This design was run with modified .lib files in place of the original ASAP7 PDK's. Gate delays, capacitances and power were changed (see the excerpt below), so these are not the results of the original ASAP7. The PDK's .lef, .gds and wire RC files are unchanged.

[src/rtl/alu_pkg.sv]
// Shared ALU definitions: operation codes, FSM state encoding and the result-flag bundle.
// Used by the sequential ALU and by the UART/ALU bridge.
package alu_pkg;

    localparam logic [5:0] OP_ADD   = 6'b100000;
    localparam logic [5:0] OP_SUB   = 6'b100010;
    localparam logic [5:0] OP_AND   = 6'b100100;
    localparam logic [5:0] OP_OR    = 6'b100101;
    localparam logic [5:0] OP_XOR   = 6'b100110;
    localparam logic [5:0] OP_NOR   = 6'b100111;
    localparam logic [5:0] OP_SLT   = 6'b101010;
    localparam logic [5:0] OP_SLTU  = 6'b101011;
    localparam logic [5:0] OP_SLL   = 6'b000000;
    localparam logic [5:0] OP_SRL   = 6'b000010;
    localparam logic [5:0] OP_SRA   = 6'b000011;
    localparam logic [5:0] OP_MULTU = 6'b011001;

    localparam logic [1:0] ST_IDLE = 2'd0;
    localparam logic [1:0] ST_BUSY = 2'd1;
    localparam logic [1:0] ST_DONE = 2'd2;

    typedef struct packed {
        logic carry;
        logic zero;
        logic ovf;
        logic neg;
        logic err;
    } alu_flags_t;

endpackage

[src/rtl/alu_seq_if.sv]
// Operand/result handshake bundle of the sequential ALU.
// The master offers operands and consumes results; the slave is the ALU.
interface alu_seq_if #(
    parameter int NB_DATA = 8,
    parameter int NB_OP   = 6
);
    logic [NB_DATA-1:0] i_data_a;
    logic [NB_DATA-1:0] i_data_b;
    logic [NB_OP-1:0]   i_op;
    logic               i_valid;
    logic               o_in_ready;
    logic [NB_DATA-1:0] o_data;
    logic [NB_DATA-1:0] o_data_hi;
    logic               o_carry;
    logic               o_zero;
    logic               o_ovf;
    logic               o_neg;
    logic               o_err;
    logic               o_valid;
    logic               i_out_ready;

    modport master (
        output i_data_a, i_data_b, i_op, i_valid, i_out_ready,
        input  o_in_ready, o_data, o_data_hi, o_carry, o_zero, o_ovf, o_neg, o_err, o_valid
    );

    modport slave (
        input  i_data_a, i_data_b, i_op, i_valid, i_out_ready,
        output o_in_ready, o_data, o_data_hi, o_carry, o_zero, o_ovf, o_neg, o_err, o_valid
    );
endinterface

[src/rtl/alu_multu.sv]
// Unsigned shift-add multiplier, one multiplier bit per cycle.
// The start cycle already performs the first step, so the product is ready NB_DATA cycles after start.
module alu_multu #(
    parameter int NB_DATA = 8
) (
    input  logic                   i_clk,
    input  logic                   i_reset,
    input  logic                   i_start,
    input  logic [NB_DATA-1:0]     i_a,
    input  logic [NB_DATA-1:0]     i_b,
    output logic                   o_busy,
    output logic                   o_done,
    output logic [2*NB_DATA-1:0]   o_product
);
    localparam int NB_CNT = $clog2(NB_DATA + 1);

    logic [2*NB_DATA-1:0] mcand_q, mcand_d, mcand_src;
    logic [2*NB_DATA-1:0] acc_q, acc_d, acc_src;
    logic [NB_DATA-1:0]   mplier_q, mplier_d, mplier_src;
    logic [NB_CNT-1:0]    cnt_q, cnt_d;
    logic                 done_q, done_d;
    logic                 step;

    always_comb begin
        // NOTE: every signal gets a default first so no path leaves it unassigned (no latch).
        mcand_d  = mcand_q;
        acc_d    = acc_q;
        mplier_d = mplier_q;
        cnt_d    = cnt_q;
        done_d   = 1'b0;

        mcand_src  = i_start ? {{NB_DATA{1'b0}}, i_a} : mcand_q;
        mplier_src = i_start ? i_b : mplier_q;
        acc_src    = i_start ? '0 : acc_q;
        step       = i_start || (cnt_q != '0);

        if (step) begin
            acc_d    = mplier_src[0] ? (acc_src + mcand_src) : acc_src;
            mcand_d  = mcand_src << 1;
            mplier_d = mplier_src >> 1;
            cnt_d    = i_start ? NB_CNT'(NB_DATA - 1) : (cnt_q - NB_CNT'(1));
            done_d   = (cnt_d == '0);
        end
    end

    // NOTE: sequential state is written with non-blocking assignments only.
    always_ff @(posedge i_clk or posedge i_reset) begin
        if (i_reset) begin
            mcand_q  <= '0;
            acc_q    <= '0;
            mplier_q <= '0;
            cnt_q    <= '0;
            done_q   <= 1'b0;
        end else begin
            mcand_q  <= mcand_d;
            acc_q    <= acc_d;
            mplier_q <= mplier_d;
            cnt_q    <= cnt_d;
            done_q   <= done_d;
        end
    end

    assign o_busy    = (cnt_q != '0);
    assign o_done    = done_q;
    assign o_product = acc_q;

endmodule

[src/rtl/alu_seq.sv]
// Sequential ALU: single-cycle logic/arithmetic/shift ops plus a multi-cycle unsigned multiply,
// with a valid/ready handshake on both the operand and the result side.
module alu_seq
    import alu_pkg::*;
#(
    parameter int NB_DATA = 8,
    parameter int NB_OP   = 6
) (
    input  logic      i_clk,
    input  logic      i_reset,
    alu_seq_if.slave  bus
);
    localparam int NB_SHAMT = $clog2(NB_DATA);

    logic [1:0]           state_q, state_d;
    logic [NB_DATA-1:0]   data_q, data_d;
    logic [NB_DATA-1:0]   data_hi_q, data_hi_d;
    alu_flags_t           flags_q, flags_d;

    logic [NB_DATA-1:0]   alu_res;
    alu_flags_t           alu_flags;
    logic [NB_DATA:0]     wide;
    logic [NB_SHAMT-1:0]  shamt;

    logic                 accept;
    logic                 mul_start;
    logic                 mul_busy;
    logic                 mul_done;
    logic [2*NB_DATA-1:0] mul_product;

    assign accept    = bus.i_valid && bus.o_in_ready;
    assign mul_start = accept && (bus.i_op == NB_OP'(OP_MULTU));

    // The multiplier captures A and B itself on the accept edge.
    alu_multu #(.NB_DATA(NB_DATA)) u_multu (
        .i_clk     (i_clk),
        .i_reset   (i_reset),
        .i_start   (mul_start),
        .i_a       (bus.i_data_a),
        .i_b       (bus.i_data_b),
        .o_busy    (mul_busy),
        .o_done    (mul_done),
        .o_product (mul_product)
    );

    // Single-cycle datapath, evaluated on the offered operands so the result lands on the accept edge.
    always_comb begin
        alu_res   = '0;
        alu_flags = '0;
        wide      = '0;
        shamt     = bus.i_data_b[NB_SHAMT-1:0];

        case (bus.i_op)
            NB_OP'(OP_ADD): begin
                wide            = {1'b0, bus.i_data_a} + {1'b0, bus.i_data_b};
                alu_res         = wide[NB_DATA-1:0];
                alu_flags.carry = wide[NB_DATA];
                alu_flags.ovf   = (bus.i_data_a[NB_DATA-1] == bus.i_data_b[NB_DATA-1]) &&
                                  (wide[NB_DATA-1] != bus.i_data_a[NB_DATA-1]);
            end
            NB_OP'(OP_SUB): begin
                wide            = {1'b0, bus.i_data_a} - {1'b0, bus.i_data_b};
                alu_res         = wide[NB_DATA-1:0];
                alu_flags.carry = wide[NB_DATA];
                alu_flags.ovf   = (bus.i_data_a[NB_DATA-1] != bus.i_data_b[NB_DATA-1]) &&
                                  (wide[NB_DATA-1] != bus.i_data_a[NB_DATA-1]);
            end
            NB_OP'(OP_AND):  alu_res = bus.i_data_a & bus.i_data_b;
            NB_OP'(OP_OR):   alu_res = bus.i_data_a | bus.i_data_b;
            NB_OP'(OP_XOR):  alu_res = bus.i_data_a ^ bus.i_data_b;
            NB_OP'(OP_NOR):  alu_res = ~(bus.i_data_a | bus.i_data_b);
            NB_OP'(OP_SLT):  alu_res = NB_DATA'($signed(bus.i_data_a) < $signed(bus.i_data_b));
            NB_OP'(OP_SLTU): alu_res = NB_DATA'(bus.i_data_a < bus.i_data_b);
            NB_OP'(OP_SLL):  alu_res = bus.i_data_a << shamt;
            NB_OP'(OP_SRL):  alu_res = bus.i_data_a >> shamt;
            NB_OP'(OP_SRA):  alu_res = $unsigned($signed(bus.i_data_a) >>> shamt);
            NB_OP'(OP_MULTU): alu_res = '0;
            default:         alu_flags.err = 1'b1;
        endcase

        alu_flags.zero = (alu_res == '0);
        alu_flags.neg  = alu_res[NB_DATA-1];
    end

    // Result registers move only when DONE is entered.
    always_comb begin
        state_d   = state_q;
        data_d    = data_q;
        data_hi_d = data_hi_q;
        flags_d   = flags_q;

        case (state_q)
            ST_IDLE: begin
                if (mul_start) begin
                    state_d = ST_BUSY;
                end else if (accept) begin
                    state_d   = ST_DONE;
                    data_d    = alu_res;
                    data_hi_d = '0;
                    flags_d   = alu_flags;
                end
            end
            ST_BUSY: begin
                if (mul_done) begin
                    state_d                = ST_DONE;
                    {data_hi_d, data_d}    = mul_product;
                    flags_d                = '0;
                    flags_d.zero           = (mul_product == '0);
                    flags_d.neg            = mul_product[2*NB_DATA-1];
                end
            end
            ST_DONE: begin
                if (bus.i_out_ready) begin
                    state_d = ST_IDLE;
                end
            end
            default: state_d = ST_IDLE;
        endcase
    end

    always_ff @(posedge i_clk or posedge i_reset) begin
        if (i_reset) begin
            state_q   <= ST_IDLE;
            data_q    <= '0;
            data_hi_q <= '0;
            flags_q   <= '0;
        end else begin
            state_q   <= state_d;
            data_q    <= data_d;
            data_hi_q <= data_hi_d;
            flags_q   <= flags_d;
        end
    end

    assign bus.o_in_ready = (state_q == ST_IDLE) && !mul_busy;
    assign bus.o_valid    = (state_q == ST_DONE);
    assign bus.o_data     = data_q;
    assign bus.o_data_hi  = data_hi_q;
    assign bus.o_carry    = flags_q.carry;
    assign bus.o_zero     = flags_q.zero;
    assign bus.o_ovf      = flags_q.ovf;
    assign bus.o_neg      = flags_q.neg;
    assign bus.o_err      = flags_q.err;

endmodule

[src/flat_wrapper.sv]
// flat-port wrapper written by rule: the top's interface ports become plain ports
module alu_seq_flat import alu_pkg::*;
#(
    parameter int NB_DATA = 8,
    parameter int NB_OP   = 6
)
  (i_clk, i_reset, bus_i_data_a, bus_i_data_b, bus_i_op, bus_i_valid, bus_i_out_ready, bus_o_in_ready, bus_o_data, bus_o_data_hi, bus_o_carry, bus_o_zero, bus_o_ovf, bus_o_neg, bus_o_err, bus_o_valid);
  alu_seq_if #(.NB_DATA(NB_DATA), .NB_OP(NB_OP)) bus_i ();
  input  logic i_clk;
  input  logic i_reset;
  input wire logic [$bits(bus_i.i_data_a)-1:0] bus_i_data_a;
  input wire logic [$bits(bus_i.i_data_b)-1:0] bus_i_data_b;
  input wire logic [$bits(bus_i.i_op)-1:0] bus_i_op;
  input wire logic [$bits(bus_i.i_valid)-1:0] bus_i_valid;
  input wire logic [$bits(bus_i.i_out_ready)-1:0] bus_i_out_ready;
  output wire logic [$bits(bus_i.o_in_ready)-1:0] bus_o_in_ready;
  output wire logic [$bits(bus_i.o_data)-1:0] bus_o_data;
  output wire logic [$bits(bus_i.o_data_hi)-1:0] bus_o_data_hi;
  output wire logic [$bits(bus_i.o_carry)-1:0] bus_o_carry;
  output wire logic [$bits(bus_i.o_zero)-1:0] bus_o_zero;
  output wire logic [$bits(bus_i.o_ovf)-1:0] bus_o_ovf;
  output wire logic [$bits(bus_i.o_neg)-1:0] bus_o_neg;
  output wire logic [$bits(bus_i.o_err)-1:0] bus_o_err;
  output wire logic [$bits(bus_i.o_valid)-1:0] bus_o_valid;
  assign bus_i.i_data_a = bus_i_data_a;
  assign bus_i.i_data_b = bus_i_data_b;
  assign bus_i.i_op = bus_i_op;
  assign bus_i.i_valid = bus_i_valid;
  assign bus_i.i_out_ready = bus_i_out_ready;
  assign bus_o_in_ready = bus_i.o_in_ready;
  assign bus_o_data = bus_i.o_data;
  assign bus_o_data_hi = bus_i.o_data_hi;
  assign bus_o_carry = bus_i.o_carry;
  assign bus_o_zero = bus_i.o_zero;
  assign bus_o_ovf = bus_i.o_ovf;
  assign bus_o_neg = bus_i.o_neg;
  assign bus_o_err = bus_i.o_err;
  assign bus_o_valid = bus_i.o_valid;
  alu_seq #(.NB_DATA(NB_DATA), .NB_OP(NB_OP)) u_core (.i_clk(i_clk), .i_reset(i_reset), .bus(bus_i));
endmodule
[config.mk]
export PLATFORM = asap7
export DESIGN_NAME = alu_seq_flat
export DESIGN_NICKNAME = d
export VERILOG_FILES = /design/src/rtl/alu_pkg.sv /design/src/rtl/alu_seq_if.sv /design/src/rtl/alu_multu.sv /design/src/rtl/alu_seq.sv /design/src/flat_wrapper.sv
export SDC_FILE = /design/constraint.sdc
export NUM_CORES = 1
export LEC_CHECK = 0
export BC_NLDM_LIB_FILES = /design/modified/asap7sc7p5t_AO_RVT_FF_nldm_211120.lib /design/modified/asap7sc7p5t_INVBUF_RVT_FF_nldm_220122.lib /design/modified/asap7sc7p5t_OA_RVT_FF_nldm_211120.lib /design/modified/asap7sc7p5t_SIMPLE_RVT_FF_nldm_211120.lib /design/modified/asap7sc7p5t_SEQ_RVT_FF_nldm_220123.lib
export BUFFER_PORTS_ARGS = -buffer_cell BUFx4_ASAP7_75t_R
export CORE_MARGIN = 0.75
export CORE_UTILIZATION = 57
export CORNER = BC
export DETAILED_ROUTE_END_ITERATION = 7
export PLACE_DENSITY = 0.86
export SETUP_SLACK_MARGIN = 30.0
export SYNTH_ARGS = -nofsm -noshare
export SYNTH_HDL_FRONTEND = slang
export SYNTH_SLANG_ARGS = --single-unit
[constraint.sdc]
# times in ps, capacitances in fF
create_clock -name i_clk -period 600 [get_ports i_clk]
set_clock_uncertainty 10 [all_clocks]
set_input_delay 90 -clock i_clk [delete_from_list [all_inputs] [get_ports i_clk]]
set_output_delay 90 -clock i_clk [all_outputs]
set_load 5 [all_outputs]
[asap7_excerpts/config.mk]
# Excerpt of asap7/config.mk
# A value set with ?= is a default, which the design's own settings replace.
export DONT_USE_CELLS          = *x1p*_ASAP7* *xp*_ASAP7*
export DONT_USE_CELLS          += SDF* ICG*
export IO_PLACER_H             ?= M4
export IO_PLACER_V             ?= M5
export MIN_ROUTING_LAYER       ?= M2
export MIN_CLK_ROUTING_LAYER   ?= M4
export MAX_ROUTING_LAYER       ?= M7
[asap7_excerpts/tech.lef]
# Excerpt of asap7/lef/asap7_tech_1x_201209.lef
LAYER M2
  TYPE ROUTING ;
  DIRECTION HORIZONTAL ;
  WIDTH 0.018 ;
  PITCH 0.045 0.036 ;
END M2
LAYER M3
  TYPE ROUTING ;
  DIRECTION VERTICAL ;
  PITCH 0.036 ;
  WIDTH 0.018 ;
END M3
LAYER M4
  TYPE ROUTING ;
  DIRECTION HORIZONTAL ;
  PITCH 0.048 ;
  WIDTH 0.024 ;
END M4
LAYER M5
  TYPE ROUTING ;
  DIRECTION VERTICAL ;
  PITCH 0.048 ;
  WIDTH 0.024 ;
END M5
LAYER M6
  TYPE ROUTING ;
  DIRECTION HORIZONTAL ;
  PITCH 0.064 ;
  WIDTH 0.032 ;
END M6
LAYER M7
  TYPE ROUTING ;
  DIRECTION VERTICAL ;
  PITCH 0.064 ;
  WIDTH 0.032 ;
  TYPE ROUTING ;
  DIRECTION VERTICAL ;
END M7
# Excerpt of asap7/lef/asap7sc7p5t_28_R_1x_220121a.lef
SITE asap7sc7p5t
  CLASS CORE ;
  SIZE 0.054 BY 0.270 ;
END asap7sc7p5t
[asap7_excerpts/setRC.tcl]
# Excerpt of asap7/setRC.tcl
# kohm/um and fF/um, for estimates until the routed wires are extracted.
set_layer_rc -layer M2 -resistance 4.62311E-02 -capacitance 1.84542E-01
set_layer_rc -layer M3 -resistance 3.63251E-02 -capacitance 1.53955E-01
set_layer_rc -layer M4 -resistance 2.03083E-02 -capacitance 1.89434E-01
set_layer_rc -layer M5 -resistance 1.93005E-02 -capacitance 1.71593E-01
set_layer_rc -layer M6 -resistance 1.18619E-02 -capacitance 1.76146E-01
set_layer_rc -layer M7 -resistance 1.25311E-02 -capacitance 1.47030E-01
set_wire_rc -signal -resistance 3.23151E-02 -capacitance 1.73323E-01
set_wire_rc -clock -resistance 5.13971E-02 -capacitance 1.44549E-01
[asap7_excerpts/modified/cells.lib]
/* modified .lib (not the original values) */
/* An excerpt, not the whole library; the values are the modified ones that the flow read. It holds,
   for a selection of cell families, the type with the most total area after synthesis of run 1.
   Some cells of the worst setup path after synthesis of run 1 are included. Some of that path's
   arcs have their delay table, with only the index points near the path's slews and loads. Further
   tables are examples, with their first few index points only. Units and nominal conditions, the
   same in each file, are given once. Everything else is left out. */
/* /design/modified/asap7sc7p5t_AO_RVT_FF_nldm_211120.lib (modified) */
library (asap7sc7p5t_AO_RVT_FF_nldm_211120) {
  delay_model : table_lookup;
  capacitive_load_unit (1,ff);
  leakage_power_unit : "1pW";
  time_unit : "1ps";
  voltage_unit : "1V";
  nom_voltage : 0.77;
  lu_table_template (delay_template_7x7_x1) {
    variable_1 : input_net_transition;
    variable_2 : total_output_net_capacitance;
  }
  cell (AO21x1_ASAP7_75t_R) {
    area : 0.08748;
    leakage_power () {
      value : 81.1949;
    }
    pin (Y) {
      direction : output;
      function : "(A1 * A2) + (B)";
      timing () {
        related_pin : "A1";
        timing_sense : positive_unate;
        timing_type : combinational;
        cell_rise (delay_template_7x7_x1) {
          index_1 ("5, 10, 20");
          index_2 ("0.72, 1.44");
          values ( \
            "19.5657, 23.1752", \
            "20.9589, 24.5742", \
            "23.2655, 26.947" \
          );
        }
      }
    }
    pin (A1) {
      direction : input;
      capacitance : 0.651008;
    }
    pin (A2) {
      direction : input;
      capacitance : 0.665882;
    }
    pin (B) {
      direction : input;
      capacitance : 0.666186;
    }
  }
}
/* /design/modified/asap7sc7p5t_INVBUF_RVT_FF_nldm_220122.lib (modified) */
library (asap7sc7p5t_INVBUF_RVT_FF_nldm_211120) {
  lu_table_template (delay_template_7x7_x1) {
    variable_1 : input_net_transition;
    variable_2 : total_output_net_capacitance;
  }
  cell (BUFx2_ASAP7_75t_R) {
    area : 0.0729;
    leakage_power () {
      value : 164.39;
    }
    pin (Y) {
      direction : output;
      function : "A";
      timing () {
        related_pin : "A";
        timing_sense : positive_unate;
        timing_type : combinational;
        cell_fall (delay_template_7x7_x1) {
          index_1 ("5, 10");
          index_2 ("2.88, 5.76, 11.52");
          values ( \
            "23.8764, 29.7141, 40.3354", \
            "26.385, 32.1779, 42.7959" \
          );
        }
      }
    }
    pin (A) {
      direction : input;
      capacitance : 0.496256;
    }
  }
  cell (INVx1_ASAP7_75t_R) {
    area : 0.04374;
    pin (Y) {
      direction : output;
      function : "!A";
      timing () {
        related_pin : "A";
        timing_sense : negative_unate;
        timing_type : combinational;
        cell_fall (delay_template_7x7_x1) {
          index_1 ("20, 40, 80");
          index_2 ("2.88, 5.76");
          values ( \
            "18.9537, 28.0489", \
            "24.6765, 35.9699", \
            "31.7077, 47.0275" \
          );
        }
      }
    }
    pin (A) {
      direction : input;
      capacitance : 0.540136;
    }
  }
}
/* /design/modified/asap7sc7p5t_SIMPLE_RVT_FF_nldm_211120.lib (modified) */
library (asap7sc7p5t_SIMPLE_RVT_FF_nldm_250407) {
  lu_table_template (delay_template_7x7) {
    variable_1 : input_net_transition;
    variable_2 : total_output_net_capacitance;
  }
  cell (AND4x1_ASAP7_75t_R) {
    area : 0.10206;
    pin (Y) {
      direction : output;
      function : "(A * B * C * D)";
      timing () {
        related_pin : "C";
        timing_sense : positive_unate;
        timing_type : combinational;
        cell_rise (delay_template_7x7) {
          index_1 ("5, 10, 20, 40");
          index_2 ("0.72, 1.44");
          values ( \
            "34.6016, 39.3055", \
            "35.8271, 40.5348", \
            "38.1687, 42.8644", \
            "41.7524, 46.5988" \
          );
        }
      }
    }
    pin (A) {
      direction : input;
      capacitance : 0.69047;
    }
    pin (B) {
      direction : input;
      capacitance : 0.644552;
    }
    pin (C) {
      direction : input;
      capacitance : 0.642717;
    }
    pin (D) {
      direction : input;
      capacitance : 0.661559;
    }
  }
  cell (NAND2x1_ASAP7_75t_R) {
    area : 0.08748;
    cell_leakage_power : 78.8646;
    leakage_power () {
      value : 78.8646;
    }
    pin (Y) {
      direction : output;
      function : "(!A) + (!B)";
      timing () {
        related_pin : "A";
        timing_sense : negative_unate;
        timing_type : combinational;
        cell_rise (delay_template_7x7) {
          index_1 ("5, 10");
          index_2 ("0.72, 1.44");
          values ( \
            "7.52229, 9.46448", \
            "9.11216, 11.066" \
          );
        }
      }
    }
    pin (A) {
      direction : input;
      capacitance : 1.24083;
    }
    pin (B) {
      direction : input;
      capacitance : 1.24263;
    }
  }
}
/* /design/modified/asap7sc7p5t_SEQ_RVT_FF_nldm_220123.lib (modified) */
library (asap7sc7p5t_SEQ_RVT_FF_nldm_220123) {
  lu_table_template (delay_template_7x7) {
    variable_1 : input_net_transition;
    variable_2 : total_output_net_capacitance;
  }
  power_lut_template (passive_power_template_7x1) {
    variable_1 : input_transition_time;
  }
  cell (DFFASRHQNx1_ASAP7_75t_R) {
    area : 0.37908;
    leakage_power () {
      value : 186.858;
    }
    pin (QN) {
      direction : output;
      function : "IQN";
      timing () {
        related_pin : "CLK";
        timing_sense : non_unate;
        timing_type : rising_edge;
        cell_rise (delay_template_7x7) {
          index_1 ("5, 10");
          index_2 ("0.72, 1.44");
          values ( \
            "48.3965, 53.0233", \
            "50.3813, 55.0213" \
          );
        }
      }
    }
    pin (CLK) {
      direction : input;
      capacitance : 0.518247;
      internal_power () {
        when : "(!D * !RESETN * !SETN * !QN)";
        rise_power (passive_power_template_7x1) {
          index_1 ("5, 10");
          values ( \
            "0.41478, 0.408778" \
          );
        }
      }
    }
    pin (D) {
      direction : input;
      capacitance : 0.642132;
    }
    pin (RESETN) {
      direction : input;
      capacitance : 0.826996;
    }
    pin (SETN) {
      direction : input;
      capacitance : 1.19939;
    }
    ff (IQN,IQNN) {
      clear : "!SETN";
      clocked_on : "CLK";
      next_state : "!D";
      preset : "!RESETN";
    }
  }
}
Results with the modified .lib:
* Word-level counts from Yosys, hierarchy flattened
Index checks and enable logic that the tools add are counted.
** Cells by class
- Reductions and logical operators :: 17
- Bitwise operators :: 4
- Mux-type cells :: 27
- Eq/ne operators :: 22
- Order comparisons :: 2
- Add/sub/neg operators :: 4
- Shift-type cells :: 3
** Operators by type and width (count)
- one-hot mux 8 bit (11 select lines) :: 1
- 2-to-1 mux 8 bit :: 7
- == test 6 bit (second input constant) :: 8
- 2-to-1 mux 16 bit :: 3
- one-hot mux 8 bit (2 select lines) :: 2
- adder 16 bit :: 1
- zero test 16 bit :: 1
- < comparator 8 bit :: 2
- 2-to-1 mux 5 bit :: 3
- == test 6 x 2 -> 1 bit (second input constant) :: 2
- OR reduction 12 bit :: 1
- one-hot mux 5 bit (2 select lines) :: 1
- adder 8 x 8 -> 9 bit :: 1
- subtractor 8 x 8 -> 9 bit :: 1
- bitwise AND 8 bit :: 1
- zero test 8 bit :: 1
- 2-to-1 mux 2 bit :: 4
- inverter 8 bit :: 1
- OR 8 bit :: 1
- left shift 8 x 3 -> 8 bit :: 1
- >> shifter 8 x 3 -> 8 bit :: 1
- >>> shifter 8 x 3 -> 8 bit :: 1
- bitwise XOR 8 bit :: 1
- == test 6 x 5 -> 1 bit (second input constant) :: 1
- 22 further kinds :: 32
** Word-level totals
- Output and inout port bits :: 23
- Input bits :: 26
- Flip-flop bits (word level) :: 66

* Depth between registers and ports, before layout
Gate-level depths: netlist of run 1.
- Depth after elaboration :: 8
- Gate-level depth with buffers :: 16
- Mapped depth without buffers :: 14

* By module
Synthesis of run 1 repeated with hierarchy kept, for this count alone.
** Second synthesis, totals
- Cell total of the unflattened synthesis :: 766
- Area total of the unflattened synthesis :: 95.455 um^2
** Modules (own cells, without submodules)
- alu_seq :: area an instance 50.111 um^2, cells each 431, instances 1, seq. area each 8.719 um^2
- alu_multu :: area an instance 45.344 um^2, cells each 335, instances 1, seq. area each 16.300 um^2

* Worst setup path before layout of run 1
No wires, ideal clock.
- Kind :: input to register
- Start :: input port bus_i_data_b[0]
- End :: register u_core.flags_q (netlist bit u_core.bus.o_zero)
- Slack :: 59.7 ps
- Buffers on the path :: 2
- Stages :: 16
- Data required time :: 570.2 ps
- Arrival time :: 510.5 ps
- Library setup time :: 19.8 ps
- Cell sequence :: BUFx2 -> BUFx3 -> AND2x4 -> FAx1 -> INVx1 -> MAJx2 -> MAJx2 -> FAx1 -> INVx1 -> FAx1 -> OA33x2 -> AND3x1 -> OA21x2 -> AND4x1 -> AND4x1 -> OA22x2
** On the way
- Longest elaborated chain between the ends :: 7
** Ends and longest elaborated chain
- start, declared :: line flat_wrapper.sv:12 : input wire logic [$bits(bus_i.i_data_b)-1:0] bus_i_data_b;
- branches (longest 2 deep; another with subtractor 8 x 8 -> 9 bit)
- one-hot mux 8 bit (11 select lines) * :: line alu_seq.sv:53 : case (bus.i_op)
- zero test 8 bit * :: line alu_seq.sv:81 : alu_flags.zero = (alu_res == '0);
- 2-to-1 mux 5 bit * :: line alu_seq.sv:96 : end else if (accept) begin
- 2-to-1 mux 5 bit * :: line alu_seq.sv:94 : if (mul_start) begin
- one-hot mux 5 bit (2 select lines) * :: line alu_seq.sv:92 : case (state_q)
- end signal, assigned :: line alu_seq.sv:131 : flags_q <= flags_d;
- end, declared :: line alu_seq.sv:18 : alu_flags_t flags_q, flags_d;
Every way passes the cells marked *. The select of a mux whose other input is x is not followed.
A chain may end at the register's enable or synchronous reset.

* Final worst setup path of run 1
- Start :: register u_core.u_multu.cnt_q[0]
- End :: register u_core.u_multu.acc_q[14], in the netlist u_core.u_multu.o_product[14]
** On the way
- Longest elaborated chain between the ends :: 8
** Ends and longest elaborated chain
- start, declared :: line alu_multu.sv:20 : logic [NB_CNT-1:0] cnt_q, cnt_d;
- start signal, assigned :: line alu_multu.sv:58 : cnt_q <= cnt_d;
- nonzero test 4 bit * :: line alu_multu.sv:35, alu_multu.sv:63
- zero test 1 bit :: line alu_seq.sv:135 : assign bus.o_in_ready = (state_q == ST_IDLE) && !mul_busy;
- logical AND 1 bit :: line alu_seq.sv:135
- logical AND 1 bit :: line alu_seq.sv:31 : assign accept = bus.i_valid && bus.o_in_ready;
- logical AND 1 bit :: line alu_seq.sv:32 : assign mul_start = accept && (bus.i_op == NB_OP'(OP_MULTU));
- 2-to-1 mux 16 bit (on tied branches) :: line alu_multu.sv:34, alu_multu.sv:32
- adder 16 bit :: line alu_multu.sv:38 : acc_d = mplier_src[0] ? (acc_src + mcand_src) : acc_src;
- 2-to-1 mux 16 bit :: line alu_multu.sv:38
- end signal, assigned :: line alu_multu.sv:50 : acc_q <= '0;
- end signal, assigned :: line alu_multu.sv:56 : acc_q <= acc_d;
- end, declared :: line alu_multu.sv:18 : logic [2*NB_DATA-1:0] acc_q, acc_d, acc_src;
Every way passes the cells marked *; elsewhere a longest branch is shown, timed or not.

* The excerpt's cells in the synthesized netlist of run 1
** Cells by type
- DFFASRHQNx1 :: count 66, total area 25.019 um^2
- AO21x1 :: count 65, total area 5.686 um^2
- NAND2x1 :: count 64, total area 5.599 um^2
- BUFx2 :: count 65, total area 4.738 um^2
- INVx1 :: count 86, total area 3.762 um^2
- AND4x1 :: count 15, total area 1.531 um^2
- types not in the excerpt (35) :: count 365, total area 42.821 um^2
- total :: count 726, total area 89.157 um^2

* Worst setup path after synthesis of run 1, arc by arc
No wires, ideal clock.
** Launch
- Kind :: input to register
- Input arrival :: 90.0 ps
** Arcs
- BUFx2 :: timing arc A->Y, transitions fall->fall, input transition 0.0 ps, output load 3.48 fF, cell delay 22.6 ps
- BUFx3 :: timing arc A->Y, transitions fall->fall, input transition 18.1 ps, output load 8.01 fF, cell delay 34.4 ps
- AND2x4 :: timing arc B->Y, transitions fall->fall, input transition 25.3 ps, output load 4.24 fF, cell delay 33.4 ps
- FAx1 :: timing arc CI->CON, transitions fall->rise, input transition 14.9 ps, output load 0.54 fF, cell delay 16.4 ps
- INVx1 :: timing arc A->Y, transitions rise->fall, input transition 25.9 ps, output load 3.11 fF, cell delay 21.4 ps
- [6 not listed]
- AND3x1 :: timing arc B->Y, transitions rise->rise, input transition 11.6 ps, output load 0.54 fF, cell delay 28.3 ps
- OA21x2 :: timing arc B->Y, transitions rise->rise, input transition 13.4 ps, output load 1.29 fF, cell delay 27.1 ps
- AND4x1 :: timing arc A->Y, transitions rise->rise, input transition 13.0 ps, output load 0.64 fF, cell delay 33.7 ps
- AND4x1 :: timing arc C->Y, transitions rise->rise, input transition 16.3 ps, output load 0.48 fF, cell delay 35.7 ps
- OA22x2 :: timing arc B1->Y, transitions rise->rise, input transition 14.8 ps, output load 0.64 fF, cell delay 27.0 ps
** At the end point
- Arrival time :: 510.5 ps
- Data required time :: 570.2 ps
- Slack :: 59.7 ps

Results with the modified .lib:
==> insert_results.sql, run 1 <==
INSERT INTO impl_metrics (metric_group, metric, value, unit) VALUES
('timing', 'timing.slew.headroom', '0.5382', ''),
('cts', 'number_of_clock_sinks', '66', ''),
('routing', 'm2Wirelength', '647', 'um'),
('worst_setup_path', 'crit_buf_inv', '0', ''),
('cts', 'tritoncts_clock_tree', 'built', ''),
('routing', 'detail_route.first_pass.iterations', '4', ''),
('placed_design', 'placed_cells', '867', ''),
('synthesis', 'asyncSetResetFlopFracSynth', '1.000', ''),
('worst_setup_path', 'crit_fanout', '18', ''),
('cts', 'cts_buffer_depth', '2', ''),
('synthesis', 'avgSynthCellArea', '0.1228', 'um^2'),
('worst_setup_path', 'critical_path_data_arrival_time', '540', 'ps'),
('floorplanning', 'die_height', '14.01', 'um'),
('finish', 'fin_nets', '817', ''),
('placed_design', 'numPortBuffers', '48', ''),
('floorplanning', 'dieWidth', '14.01', 'um'),
('synthesis', 'synth.area.top_cells', 'DFFASRHQNx1_ASAP7_75t_R, AO21x1_ASAP7_75t_R, NAND2x1_ASAP7_75t_R', ''),
('grt', 'grt_overflow', '0', ''),
('outcome', 'status', 'completed', ''),
('placed_design', 'worst_case_setup_slack_after_placement', '45.95', 'ps'),
('floorplanning', 'start_util', '0.5755', ''),
('worst_setup_path', 'criticalPathCategory', 'reg2reg', ''),
('timing', 'period_share', '0.8174', ''),
('grt', 'grt_first_pass_wirelength', '3.149', 'mm'),
('power_and_ir_drop', 'leakage', '0.07726', 'uW'),
('cts', 'holdBufCountCts', '0', ''),
('synthesis', 'mappedNetlistArea', '89.16', 'um^2'),
('timing', 'setup_viol', '0', ''),
('floorplanning', 'area_of_the_die', '196.2', 'um^2'),
('cts', 'post-cts-setup-buffer-count', '0', ''),
('routing', 'drc', '0', ''),
('routing', 'route.m4.wl', '228', 'um'),
('placed_design', 'place_hpwl', '1.549', 'mm'),
('worst_setup_path', 'timing.critical_path.cells', 'AND4x2 -> AND3x1 -> AND3x2 -> AO21x1 -> OAI22x1 -> NAND2x1 -> OA22x2 -> AND5x1 -> OR4x1', ''),
('routing', 'detail_route.vias_per_cell', '7.950', ''),
('cts', 'clk_latency', '76', 'ps'),
('power_and_ir_drop', 'ir_drop', '3.277', 'mV'),
('routing', 'drt-total-wl', '2.017', 'mm'),
('worst_setup_path', 'worst_setup_path_end_kind', 'register', ''),
('grt', 'grt_pass1_vias', '6349', ''),
('synthesis', 'ys_seq_area_frac', '0.2806', ''),
('grt', 'global_route.usage.total', '0.1270', ''),
('power_and_ir_drop', 'powerDensity', '12190', 'nW/um^2'),
('worst_setup_path', 'critPathMaxStageDelay', '84', 'ps'),
('timing', 'timing.fmax', '2.039', 'GHz'),
('worst_setup_path', 'worst_path_max_delay_cell', 'AND3x2_ASAP7_75t_R', ''),
('synthesis', 'yosysTopAreaCell', 'DFFASRHQNx1_ASAP7_75t_R', ''),
('floorplanning', 'row_count', '46', ''),
('timing', 'unrepaired_setup_endpoints_after_global_routing', 'false', ''),
('timing', 'final_slew_viol_count', '0', ''),
('synthesis', 'synth_top_flop_cell', 'DFFASRHQNx1_ASAP7_75t_R', ''),
('routing', 'm3RoutedLength', '1.060', 'mm'),
('synthesis', 'postSynthRegisterBits', '66', ''),
('synthesis', 'synth.distinct_cells', '41', ''),
('cts', 'total_of_cells_resized_after_clock_tree_synthesis', '0', ''),
('floorplanning', 'floorplan.core_area', '154.9', 'um^2'),
('cts', 'htree_levels', '3', ''),
('finish', 'final_non_filler_cell_total', '883', ''),
('finish', 'antenna_diode_count', '0', ''),
('cts', 'cts-buffers-inserted', '9', ''),
('timing', 'timing_hold_violations_final', '0', ''),
('routing', 'num_vias', '7020', ''),
('finish', 'layout.filler_cells', '774', ''),
('cts', 'path_clk_slew', '29', 'ps'),
('timing', 'period_minus_slack', '490.4', 'ps'),
('finish', 'layout-drive-gt1-share', '0.3388', ''),
('placed_design', 'final_replace_weighted_congestion', '0.6260', ''),
('routing', 'initialDrtViolationCount', '194', ''),
('worst_setup_path', 'timing.critical_path.from_type', 'register', ''),
('floorplanning', 'io_count', '49', ''),
('timing', 'setup_slack', '109.6', 'ps');
## placed cells by master, fill, tap and decap left out, types with 11 or more instances in the layout
cell,count
OA21x2_ASAP7_75t_R,24
OR2x2_ASAP7_75t_R,27
AOI21x1_ASAP7_75t_R,11
MAJx2_ASAP7_75t_R,22
BUFx4_ASAP7_75t_R,57
INVx1_ASAP7_75t_R,85
OA211x2_ASAP7_75t_R,31
AO21x1_ASAP7_75t_R,65
AND4x1_ASAP7_75t_R,14
AND3x1_ASAP7_75t_R,18
OR3x1_ASAP7_75t_R,25
OAI22x1_ASAP7_75t_R,14
XOR2x2_ASAP7_75t_R,18
NOR2x1_ASAP7_75t_R,24
NAND2x1_ASAP7_75t_R,64
XNOR2x2_ASAP7_75t_R,24
AO32x1_ASAP7_75t_R,11
AND2x2_ASAP7_75t_R,33
DFFASRHQNx1_ASAP7_75t_R,66
TIEHIx1_ASAP7_75t_R,66
## final cells by class
type	instances	area (um^2)	share of cell area
Multi-Input combinational cell	502	54.98	0.5666
Sequential cell	66	25.02	0.2579
Timing Repair Buffer	55	5.570	0.05740
Inverter	86	3.776	0.03892
Tie cell	66	2.887	0.02975
Tap cell	92	2.683	0.02765
Clock inverter	7	1.196	0.01232
Clock buffer	9	0.9185	0.009467
## power breakdown
group,internal (uW),switching (uW)
logic,407,306
registers,269,77.7
clock network,50.4,72.1
## cell families after synthesis
logic type,count (synthesis),synth area share
and+or+nand+nor,234,0.2422
buffers and inverters,157,0.1025
AOI/OAI and AO/OA,199,0.2548
DFF,66,0.2806
other,1,0.0004906
xor gates and xnor gates,42,0.07555
adders and majority gates,27,0.04383
## per-stage QoR
stage,instance area (um^2),hold WS [ps],power (uW),util
3_5_place_dp,94.92,42.51,1060,0.6126
4_1_cts,97.03,30.85,1179,0.6263
2_1_floorplan,92.00,39.32,1009,-
5_1_grt,97.03,28.65,1215,0.6263
6_report,97.03,31.46,1183,0.6263
3_3_place_gp,94.92,41.44,1049,0.6126
## state kept, by name, indices dropped and copies added, names as in the netlist, 2 cells and up
signal and cells:
u_core.u_multu.mplier_q 7, u_core.bus.o_data_hi 8, u_core.u_multu.mcand_q 15, u_core.state_q 2, u_core.bus.o_data 8, u_core.u_multu.o_product 16
u_core.u_multu.cnt_q 4
## path summary, 6_finish.rpt
check	cells past startpoint	slack, ps	start	end
setup / recovery	9	110	u_core.u_multu.cnt_q[0]$_DFFE_PP0P_	u_core.u_multu.o_product[14]$_DFFE_PP0P_
hold / removal	2	31	i_reset	u_core.state_q[1]$_DFFE_PP0P_
hold reg to reg	1	42	u_core.bus.o_data[0]$_DFFE_PP0P_	u_core.bus.o_data[0]$_DFFE_PP0P_
setup reg to reg	9	110	u_core.u_multu.cnt_q[0]$_DFFE_PP0P_	u_core.u_multu.o_product[14]$_DFFE_PP0P_
min in group i_clk	2	39	bus_i_data_a[0]	u_core.u_multu.mcand_q[1]$_DFFE_PP0P_
max in group asynchronous	3	424	i_reset	u_core.bus.o_data[6]$_DFFE_PP0P_
## per-layer routing
| layer | part of all wire | vias to the layer above | GRT usage |
|---|---|---|---|
| M7 | 0 | - | 0 |
| M6 | 0 | 0 | 0 |
| M5 | 0.040 | 0 | 0.04206 |
| M4 | 0.11 | 97 | 0.02165 |
| M3 | 0.53 | 581 | 0.2770 |
| M2 | 0.32 | 3800 | 0.2754 |
| M1 | - | 2542 | - |
## synth_stat cells (all sizes together) (22+ instances only)
cell       instances
AND2              34
OA21              24
NOR2              24
OR3               25
XNOR2             24
DFFASRHQN         66
MAJ               22
OR2               27
BUF               71
INV               86
NAND2             64
AO21              65
OA211             31
No activity file was read; power rests on OpenSTA's default activity.
==> run 2, diff against run 1 <==
- ABC_AREA: default -> 1
- CORE_UTILIZATION: 57 -> 56
- PLACE_DENSITY: 0.86 -> 0.87
- clock period: 600 -> 440 ps (I/O delays scaled with it)
Results with the modified .lib:
==> run 2 against run 1 <==
Against the previous run: flip-flop and latch count unchanged; worst hold slack got worse by 16 ps; die area increased by 8.6%; core utilization increased by 3.3 points; power increased by 9.2%; via count increased by 4.9%; global-route usage decreased by 0.73 points; wire length increased by 1.4%; fmax increased by 22%; critical path type unchanged; highest routed layer unchanged.
==> insert_results.sql, run 2 <==
INSERT INTO impl_metrics (metric_group, metric, value, unit) VALUES
('timing', 'setup_slack', '37.48', 'ps'),
('synthesis', 'synth_top_flop_cell', 'DFFASRHQNx1_ASAP7_75t_R', ''),
('finish', 'multi_input_comb_area', '62.77', 'um^2'),
('synthesis', 'yosysTopAreaCell', 'DFFASRHQNx1_ASAP7_75t_R', ''),
('power_and_ir_drop', 'powerDensity', '11570', 'nW/um^2'),
('finish', 'fin_nets', '1005', ''),
('timing', 'timing.slew.headroom', '0.4391', ''),
('routing', 'detail_route.vias_per_cell', '6.848', ''),
('floorplanning', 'io_count', '49', ''),
('hold_path', 'hold_path_class', 'in2reg', ''),
('finish', 'layout-drive-gt1-share', '0.2431', ''),
('synthesis', 'ys_warn_count', '1', ''),
('timing', 'timing_hold_violations_final', '0', ''),
('worst_setup_path', 'critPathMaxStageDelay', '70', 'ps'),
('finish', 'area.growth.synth_to_final', '16.28', '%'),
('floorplanning', 'area_of_the_die', '213.0', 'um^2'),
('cts', 'path_clk_slew', '26', 'ps'),
('floorplanning', 'start_util', '0.5669', ''),
('timing', 'timing.fmax', '2.484', 'GHz'),
('power_and_ir_drop', 'sequentialPowerShare', '0.268', ''),
('synthesis', 'synth.distinct_cells', '41', ''),
('placed_design', 'place_hpwl', '1.644', 'mm'),
('grt', 'busiest_layer', 'M2', ''),
('placed_design', 'place_area', '106.7', 'um^2'),
('finish', 'final_non_filler_cell_total', '1075', ''),
('cts', 'htree_levels', '3', ''),
('power_and_ir_drop', 'leakage', '0.08696', 'uW'),
('placed_design', 'placed_cells', '1035', ''),
('placed_design', 'numPortBuffers', '48', ''),
('timing', 'tightestPinTransition', '179.5', 'ps'),
('grt', 'pin_count_of_the_biggest_net_entering_global_routing', '41', ''),
('timing', 'unrepaired_setup_endpoints_after_global_routing', 'true', ''),
('routing', 'num_vias', '7362', ''),
('synthesis', 'combinational_family_with_the_most_area_after_synthesis', 'simple AND/OR/NAND/NOR gates', ''),
('synthesis', 'synth.area.top_cells', 'DFFASRHQNx1_ASAP7_75t_R, NAND2x1_ASAP7_75t_R, NOR2x1_ASAP7_75t_R', ''),
('grt', 'grt_first_pass_wirelength', '3.231', 'mm'),
('synthesis', 'avgSynthCellArea', '0.1161', 'um^2'),
('finish', 'mostFrequentLayoutCell', 'NAND2x1_ASAP7_75t_R', ''),
('finish', 'largest_register_ffs', '16', ''),
('routing', 'drc', '0', ''),
('cts', 'tritoncts_clock_tree', 'built', ''),
('routing', 'post_drt_wl_per_cell', '1.903', 'um'),
('worst_setup_path', 'criticalPathCategory', 'reg2reg', ''),
('synthesis', 'asyncSetResetFlopFracSynth', '1.000', ''),
('synthesis', 'post_synth_fa_ha_maj_area_fraction', '0.01473', ''),
('finish', 'finalInstanceArea', '111.6', 'um^2'),
('floorplanning', 'floorplan.core_area', '169.4', 'um^2'),
('floorplanning', 'row_count', '48', ''),
('routing', 'ant_nets', '0', ''),
('power_and_ir_drop', 'ir_drop', '4.015', 'mV'),
('synthesis', 'synth_top_area_frac', '0.2606', ''),
('synthesis', 'ys_seq_area_frac', '0.2606', ''),
('synthesis', 'postSynthRegisterBits', '66', ''),
('power_and_ir_drop', 'p_switching', '555.1', 'uW'),
('placed_design', 'worst_case_setup_slack_after_placement', '-6.257', 'ps'),
('worst_setup_path', 'worst_ep_required_time', '487', 'ps'),
('timing', 'period_share', '0.9148', ''),
('timing', 'period_minus_slack', '402.5', 'ps'),
('routing', 'drt-total-wl', '2.046', 'mm'),
('finish', 'mostFrequentLayoutCells', 'NAND2x1_ASAP7_75t_R, NOR2x1_ASAP7_75t_R, INVx1_ASAP7_75t_R', ''),
('power_and_ir_drop', 'power.share.switching', '0.4298', ''),
('cts', 'cts_buffer_depth', '2', ''),
('synthesis', 'mappedNetlistArea', '96.01', 'um^2'),
('synthesis', 'yosys.cell_count.top_type', 'NAND2x1_ASAP7_75t_R', ''),
('grt', 'grt_overflow', '0', ''),
('finish', 'layout.filler_cells', '830', ''),
('placed_design', 'final_replace_weighted_congestion', '0.6086', ''),
('cts', 'clock_tree.root_cell', 'BUFx4_ASAP7_75t_R', ''),
('grt', 'grt_pass1_vias', '6639', ''),
('power_and_ir_drop', 'int_power', '736.5', 'uW'),
('cts', 'clk_latency', '74', 'ps'),
('finish', 'seqCellArea', '25.02', 'um^2'),
('floorplanning', 'dieWidth', '14.59', 'um'),
('floorplanning', 'die_height', '14.59', 'um'),
('power_and_ir_drop', 'power.share.combinational', '0.609', ''),
('synthesis', 'synthesis.instances', '827', ''),
('worst_setup_path', 'timing.critical_path.cells', 'NAND2x2 -> NOR2x2 -> NAND3x2 -> NOR2x2 -> BUFx12f -> NAND2x2 -> NAND2x2 -> XOR2x2 -> NAND3x1 -> NAND2x1 -> INVx1 -> OAI21x1 -> NAND2x1 -> NAND2x1 -> XOR2x2 -> NOR2x1 -> NOR2x1 -> NOR2x1', ''),
('grt', 'groute.layer.m2.usage', '0.2865', ''),
('timing', 'setup_viol', '0', ''),
('worst_setup_path', 'timing.critical_path.from_type', 'register', ''),
('power_and_ir_drop', 'power.clock.fraction', '0.122', ''),
('synthesis', 'synthesized_area_fraction_occupied_by_ao_oa_aoi_and_oai_cells', '0.1988', ''),
('cts', 'number_of_clock_sinks', '66', ''),
('outcome', 'status', 'completed', ''),
('finish', 'antenna_diode_count', '0', ''),
('routing', 'initialDrtViolationCount', '226', ''),
('worst_setup_path', 'worst_path_max_delay_cell', 'DFFASRHQNx1_ASAP7_75t_R', ''),
('synthesis', 'synth.top_cells.by_count', 'NAND2x1_ASAP7_75t_R, NOR2x1_ASAP7_75t_R, INVx1_ASAP7_75t_R, AO21x1_ASAP7_75t_R, DFFASRHQNx1_ASAP7_75t_R', ''),
('worst_setup_path', 'critical_path_data_arrival_time', '450', 'ps'),
('cts', 'cts-buffers-inserted', '9', ''),
('worst_setup_path', 'crit_fanout', '8', ''),
('grt', 'global_route.usage.total', '0.1197', ''),
('grt', 'globalRoutem3Util', '0.2438', ''),
('synthesis', 'yosys.area_share.xor_xnor', '0.06044', ''),
('grt', 'grt_util_m4', '0.03098', ''),
('timing', 'final_slew_viol_count', '0', ''),
('synthesis', 'synthSimpleGateAreaFrac', '0.3713', ''),
('worst_setup_path', 'worst_setup_path_end_kind', 'register', ''),
('run', 'max-cap-violations', '0', ''),
('routing', 'detail_route.first_pass.iterations', '4', '');
run 2: changes by cell type in the layout (fill, tap and decap cells not counted), moves of 21 or more:
cell                 delta
AND2x2_ASAP7_75t_R     -23
BUFx3_ASAP7_75t_R      +44
INVx1_ASAP7_75t_R      +32
NAND2x1_ASAP7_75t_R    +88
NOR2x1_ASAP7_75t_R    +111
OA211x2_ASAP7_75t_R    -30
OAI21x1_ASAP7_75t_R    +31
OR2x2_ASAP7_75t_R      -21
OR3x1_ASAP7_75t_R      -25
run 2: final cells by class:
type | instances | share of cell area
inverter | 129 | 0.05315
tap | 96 | 0.02508
timing repair buffer | 106 | 0.09560
sequential | 66 | 0.2241
multi-input combinational | 596 | 0.5622
tie | 66 | 0.02586
clock buffer | 11 | 0.01006
clock inverter | 5 | 0.003918
run 2: path summary, 6_finish.rpt:
| kind | from | to | slack, ps | cells past startpoint |
|---|---|---|---|---|
| worst min-delay path | bus_i_out_ready | u_core.state_q[1]$_DFFE_PP0P_ | 16 | 3 |
| max in group asynchronous | i_reset | u_core.u_multu.mplier_q[4]$_DFFE_PP0P_ | 294 | 3 |
| min in group asynchronous | i_reset | u_core.bus.o_zero$_DFFE_PP0P_ | 23 | 2 |
| worst max-delay path | u_core.u_multu.cnt_q[1]$_DFFE_PP0P_ | u_core.u_multu.o_product[10]$_DFFE_PP0P_ | 37 | 18 |
| worst max register to register | u_core.u_multu.cnt_q[1]$_DFFE_PP0P_ | u_core.u_multu.o_product[10]$_DFFE_PP0P_ | 37 | 18 |
| worst min register to register | u_core.bus.o_data[5]$_DFFE_PP0P_ | u_core.bus.o_data[5]$_DFFE_PP0P_ | 47 | 1 |
run 2: critical path, delay by kind of cell (launching register included):
| family | cells | cell delay [ps] |
|---|---|---|
| and+or+nand+nor | 13 | 170 |
| DFF | 1 | 70 |
| buffers and inverters | 2 | 47 |
| xor gates and xnor gates | 2 | 46 |
| AOI/OAI and AO/OA | 1 | 34 |
run 2: metal layers:
metal  vias up  part of all wire  wire (um)
M3         531              0.50       1031
M5           0             0.016         32
M6           0                 0          0
M1        2847                 -          -
M2        3947              0.34        698
M4          37              0.14        283
M7           -                 0          0
run 2: power by group through the flow:
stage | combinational [uW] | clock (uW) | sequential (uW)
finish | 787 | 158 | 347
CTS | 761 | 159 | 344
global route | 814 | 166 | 349
detailed placement | 743 | 0 | 354
floorplan | 615 | 0 | 351
global placement | 736 | 0 | 353
run 2: timing repair:
item | 4_1_cts | 5_1_grt
resized for setup | 5 | 20
setup buffers | 12 | 11
setup endpoints to repair | 16 | 11
pin swaps | 6 | 20
hold buffers | 0 | 0
gates cloned | 1 | 0
run 2: through the flow:
stage	hold WS (ps)	power (uW)	setup TNS, ps	utilization
2_1_floorplan	41.52	965.6	-0.7736	-
3_3_place_gp	45.70	1089	-0.5126	0.6300
3_5_place_dp	46.83	1097	-14.00	0.6300
4_1_cts	13.75	1263	0	0.6481
5_1_grt	12.72	1330	0	0.6592
6_report	15.66	1292	0	0.6592
run 2: logic make-up after synthesis:
| group | after synthesis |
|---|---|
| simple gates | 377 |
| fa+ha+maj | 8 |
| compound gates | 175 |
| xor+xnor | 36 |
| buf+inv | 164 |
| other cells | 1 |
| flops | 66 |
==> run 3, diff against run 2 <==
- SYNTH_HIERARCHICAL: default -> 1
- SYNTH_MINIMUM_KEEP_SIZE: default -> 0
Results with the modified .lib:
==> run 3 against run 2 <==
Against the previous run: the run now ends with negative setup slack unresolved; via count is 11% higher; worst hold slack got worse by 3.1 ps; flip-flop and latch count unchanged.
==> insert_results.sql, run 3 <==
INSERT INTO impl_metrics (metric_group, metric, value, unit) VALUES
('finish', 'area.growth.synth_to_final', '14.58', '%'),
('timing', 'timing_hold_violations_final', '0', ''),
('routing', 'initialDrtViolationCount', '137', ''),
('synthesis', 'postSynthRegisterBits', '66', ''),
('worst_setup_path', 'crit_fanout', '5', ''),
('worst_setup_path', 'worst_setup_path_end_kind', 'register', ''),
('worst_setup_path', 'timing.critical_path.cells', 'NAND2x1 -> NOR2x1 -> NAND2x2 -> NOR2x2 -> AND2x4 -> AND2x4 -> BUFx6f -> OR2x2 -> NAND2x1 -> XOR2x2 -> NAND2x1 -> NAND2x1 -> NAND2x1 -> NAND2x1 -> NAND2x1 -> NAND2x1 -> XNOR2x2 -> AOI21x1 -> NOR2x1', ''),
('routing', 'drc', '0', ''),
('routing', 'num_vias', '8156', ''),
('finish', 'mostFrequentLayoutCells', 'NAND2x1_ASAP7_75t_R, NOR2x1_ASAP7_75t_R, INVx1_ASAP7_75t_R', ''),
('synthesis', 'avgSynthCellArea', '0.1152', 'um^2'),
('routing', 'post_drt_wl_per_cell', '1.944', 'um'),
('hold_path', 'hold_path_class', 'in2reg', ''),
('placed_design', 'place_hpwl', '1.791', 'mm'),
('finish', 'mostFrequentLayoutCell', 'NAND2x1_ASAP7_75t_R', ''),
('timing', 'unrepaired_setup_endpoints_after_global_routing', 'true', ''),
('worst_setup_path', 'timing.critical_path.from_type', 'register', ''),
('finish', 'seqCellArea', '25.02', 'um^2'),
('synthesis', 'synth.top_cells.by_count', 'NAND2x1_ASAP7_75t_R, NOR2x1_ASAP7_75t_R, INVx1_ASAP7_75t_R, DFFASRHQNx1_ASAP7_75t_R', ''),
('power_and_ir_drop', 'powerDensity', '10950', 'nW/um^2'),
('cts', 'path_clk_slew', '27', 'ps'),
('placed_design', 'placed_cells', '1151', ''),
('worst_setup_path', 'regToRegEndpoint', 'u_core/u_multu/o_product[9]$_DFFE_PP0P_', ''),
('cts', 'holdBufCountCts', '0', ''),
('grt', 'global_route.usage.total', '0.1213', ''),
('worst_setup_path', 'worst_path_max_delay_cell', 'DFFASRHQNx1_ASAP7_75t_R', ''),
('timing', 'setup_viol', '2', ''),
('timing', 'final_slew_viol_count', '0', ''),
('floorplanning', 'area_of_the_die', '235.3', 'um^2'),
('routing', 'detail_route.vias_per_cell', '6.877', ''),
('cts', 'clk_latency', '74', 'ps'),
('grt', 'busiest_layer', 'M2', ''),
('floorplanning', 'start_util', '0.5633', ''),
('worst_setup_path', 'worst_ep_required_time', '487', 'ps'),
('timing', 'timing.fmax', '2.260', 'GHz'),
('synthesis', 'asyncSetResetFlopFracSynth', '1.000', ''),
('synthesis', 'synth.distinct_cells', '39', ''),
('cts', 'number_of_clock_sinks', '66', ''),
('timing', 'period_minus_slack', '442.5', 'ps'),
('routing', 'm2Wirelength', '839', 'um'),
('cts', 'cts-buffers-inserted', '9', ''),
('placed_design', 'numPortBuffers', '48', ''),
('synthesis', 'yosys.cell_count.top_type', 'NAND2x1_ASAP7_75t_R', ''),
('finish', 'layout-drive-gt1-share', '0.2463', ''),
('floorplanning', 'dieWidth', '15.34', 'um'),
('worst_setup_path', 'reg2reg_slack', '-2', 'ps'),
('grt', 'grt_first_pass_wirelength', '3.596', 'mm'),
('hold_path', 'min-delay-start', 'bus_i_data_a[0]', ''),
('synthesis', 'synth_top_area_frac', '0.2333', ''),
('finish', 'fin_nets', '1108', ''),
('grt', 'groute.layer.m2.usage', '0.2939', ''),
('grt', 'grt_pass1_vias', '7235', ''),
('cts', 'cts_buffer_depth', '2', ''),
('hold_path', 'holdPathEnd', 'u_core/u_multu/mcand_q[1]$_DFFE_PP0P_', ''),
('worst_setup_path', 'crit_buf_inv', '1', ''),
('worst_setup_path', 'crit_family', 'simple AND/OR/NAND/NOR gates', ''),
('outcome', 'failed_checks', 'negative setup slack', ''),
('synthesis', 'ys_seq_area_frac', '0.2333', ''),
('synthesis', 'synth.area.top_cells', 'DFFASRHQNx1_ASAP7_75t_R, NAND2x1_ASAP7_75t_R, NOR2x1_ASAP7_75t_R', ''),
('worst_setup_path', 'crit-reg2reg-launch', 'u_core/u_multu/cnt_q[0]$_DFFE_PP0P_', ''),
('floorplanning', 'row_count', '51', ''),
('finish', 'layout.filler_cells', '933', ''),
('grt', 'pin_count_of_the_biggest_net_entering_global_routing', '44', ''),
('cts', 'tritoncts_clock_tree', 'built', ''),
('floorplanning', 'io_count', '49', ''),
('synthesis', 'synthesis.instances', '931', ''),
('grt', 'grt_util_m4', '0.03472', ''),
('floorplanning', 'floorplan.core_area', '190.4', 'um^2'),
('synthesis', 'yosysTopAreaCell', 'DFFASRHQNx1_ASAP7_75t_R', ''),
('routing', 'route.m4.wl', '310', 'um'),
('timing', 'period_share', '1.006', ''),
('timing', 'fin_hold_ws', '12.56', 'ps'),
('grt', 'grt_overflow', '0', ''),
('run', 'max-cap-violations', '0', ''),
('power_and_ir_drop', 'ir_drop', '3.662', 'mV'),
('hold_path', 'worst_hold_path.num_cells', '3', ''),
('synthesis', 'mappedNetlistArea', '107.2', 'um^2'),
('worst_setup_path', 'criticalPathCategory', 'reg2reg', ''),
('synthesis', 'synth_top_flop_cell', 'DFFASRHQNx1_ASAP7_75t_R', ''),
('finish', 'final_non_filler_cell_total', '1186', ''),
('worst_setup_path', 'critical_path_data_arrival_time', '489', 'ps'),
('synthesis', 'ys_warn_count', '34', ''),
('power_and_ir_drop', 'power.total', '1345', 'uW'),
('finish', 'largest_register_ffs', '16', ''),
('routing', 'm3RoutedLength', '1.131', 'mm'),
('worst_setup_path', 'crit_path_frequent_cell', 'NAND2x1_ASAP7_75t_R', ''),
('placed_design', 'final_replace_weighted_congestion', '0.5929', ''),
('routing', 'drt-total-wl', '2.306', 'mm'),
('outcome', 'status', 'finished, violations left', ''),
('timing', 'timing.slew.headroom', '0.4256', ''),
('routing', 'detail_route.first_pass.iterations', '4', ''),
('floorplanning', 'die_height', '15.34', 'um'),
('finish', 'antenna_diode_count', '0', ''),
('placed_design', 'place_area', '118.1', 'um^2'),
('power_and_ir_drop', 'leakage', '0.09779', 'uW'),
('grt', 'globalRoutem3Util', '0.2469', ''),
('cts', 'htree_levels', '3', ''),
('timing', 'setup_slack', '-2.451', 'ps'),
('finish', 'finalInstanceArea', '122.9', 'um^2'),
('finish', 'multi_input_comb_area', '72.65', 'um^2'),
('cts', 'clock_tree.root_cell', 'BUFx4_ASAP7_75t_R', ''),
('worst_setup_path', 'critPathMaxStageDelay', '63', 'ps'),
('worst_setup_path', 'reg2regPathDepth', '19', ''),
('timing', 'tightestPinTransition', '183.8', 'ps'),
('routing', 'ant_nets', '0', '');
-- run 3: changes by cell type after synthesis, moves of 9 or more --
cell and change:
NOR2x1_ASAP7_75t_R +26, BUFx2_ASAP7_75t_R -20, AND2x2_ASAP7_75t_R +12, NAND2x1_ASAP7_75t_R +39
OAI21x1_ASAP7_75t_R -16, AO21x1_ASAP7_75t_R -14, AOI21x1_ASAP7_75t_R +15, INVx2_ASAP7_75t_R +9
NAND3x1_ASAP7_75t_R +37
-- run 3: area by class of cell --
| type | count | share of cell area |
|---|---|---|
| Inverter | 147 | 0.05672 |
| Sequential cell | 66 | 0.2036 |
| Tap cell | 102 | 0.02421 |
| Clock buffer | 9 | 0.007476 |
| Tie cell | 66 | 0.02350 |
| Clock inverter | 7 | 0.007001 |
| Multi-Input combinational cell | 684 | 0.5913 |
| Timing Repair Buffer | 105 | 0.08615 |
-- run 3: how the worst max path moves through the flow --
stage | start | to | cells after the start
2_1_floorplan | u_core/u_multu/cnt_q[0]$_DFFE_PP0P_ | u_core/u_multu/o_product[13]$_DFFE_PP0P_ | 19
3_3_place_gp | bus_i_op[2] | u_core/u_multu/o_product[15]$_DFFE_PP0P_ | 19
3_5_place_dp | bus_i_op[2] | u_core/u_multu/o_product[15]$_DFFE_PP0P_ | 19
4_1_cts | u_core/u_multu/cnt_q[1]$_DFFE_PP0P_ | u_core/u_multu/o_product[11]$_DFFE_PP0P_ | 20
5_1_grt | u_core/u_multu/cnt_q[1]$_DFFE_PP0P_ | u_core/u_multu/o_product[9]$_DFFE_PP0P_ | 19
6_report | u_core/u_multu/cnt_q[0]$_DFFE_PP0P_ | u_core/u_multu/o_product[9]$_DFFE_PP0P_ | 19
-- run 3: through the flow --
stage	utilization	setup WS [ps]	TNS [ps]
final	0.6455	-2.451	-3.674
after global routing	0.6455	-9.300	-43.22
after CTS	0.6427	11.64	0
after detailed placement	0.6204	-5.090	-6.000
after global placement	0.6204	-1.808	-1.808
after floorplan	-	-49.22	-474.1
-- run 3: logic make-up (layout without fill, tap and decap cells) --
kind of cell | count (synthesis) | in the layout | synth area share
xor+xnor | 39 | 39 | 0.05833
fa+ha+maj | 6 | 6 | 0.009381
buf+inv | 181 | 268 | 0.1009
flops | 66 | 66 | 0.2333
simple gates | 498 | 500 | 0.4559
other cells | 2 | 66 | 0.0008158
compound gates | 139 | 139 | 0.1414
-- run 3: metal layers --
layer  up-vias  part of all wire
M1        3117                 -
M2        4404              0.36
M3         599              0.49
M4          36              0.13
M5           0             0.010
M6           0                 0
M7           -                 0
-- run 3: worst register-to-register path: cells and delay by family (launching register included) --
family / cells / stage delay [ps]
AOI/OAI and AO/OA: 1 / 12
xor gates and xnor gates: 2 / 49
buffers and inverters: 1 / 31
DFF: 1 / 63
and+or+nand+nor: 15 / 261
-- run 3: repair_timing --
action / in CTS / in global routing
gates resized for setup: 19 / 6
cloned: 1 / 1
endpoints found under the setup margin: 11 / 22
pin swaps: 21 / 20
setup buffers: 15 / 2
-- run 3: report_power, final --
part,total (uW),internal [uW],leakage (uW),switching (uW)
logic,862,367,0.0890,495
clock network,158,65.4,0.00200,92.3
registers,325,286,0.00685,38.9
total,1340,719,0.0978,626
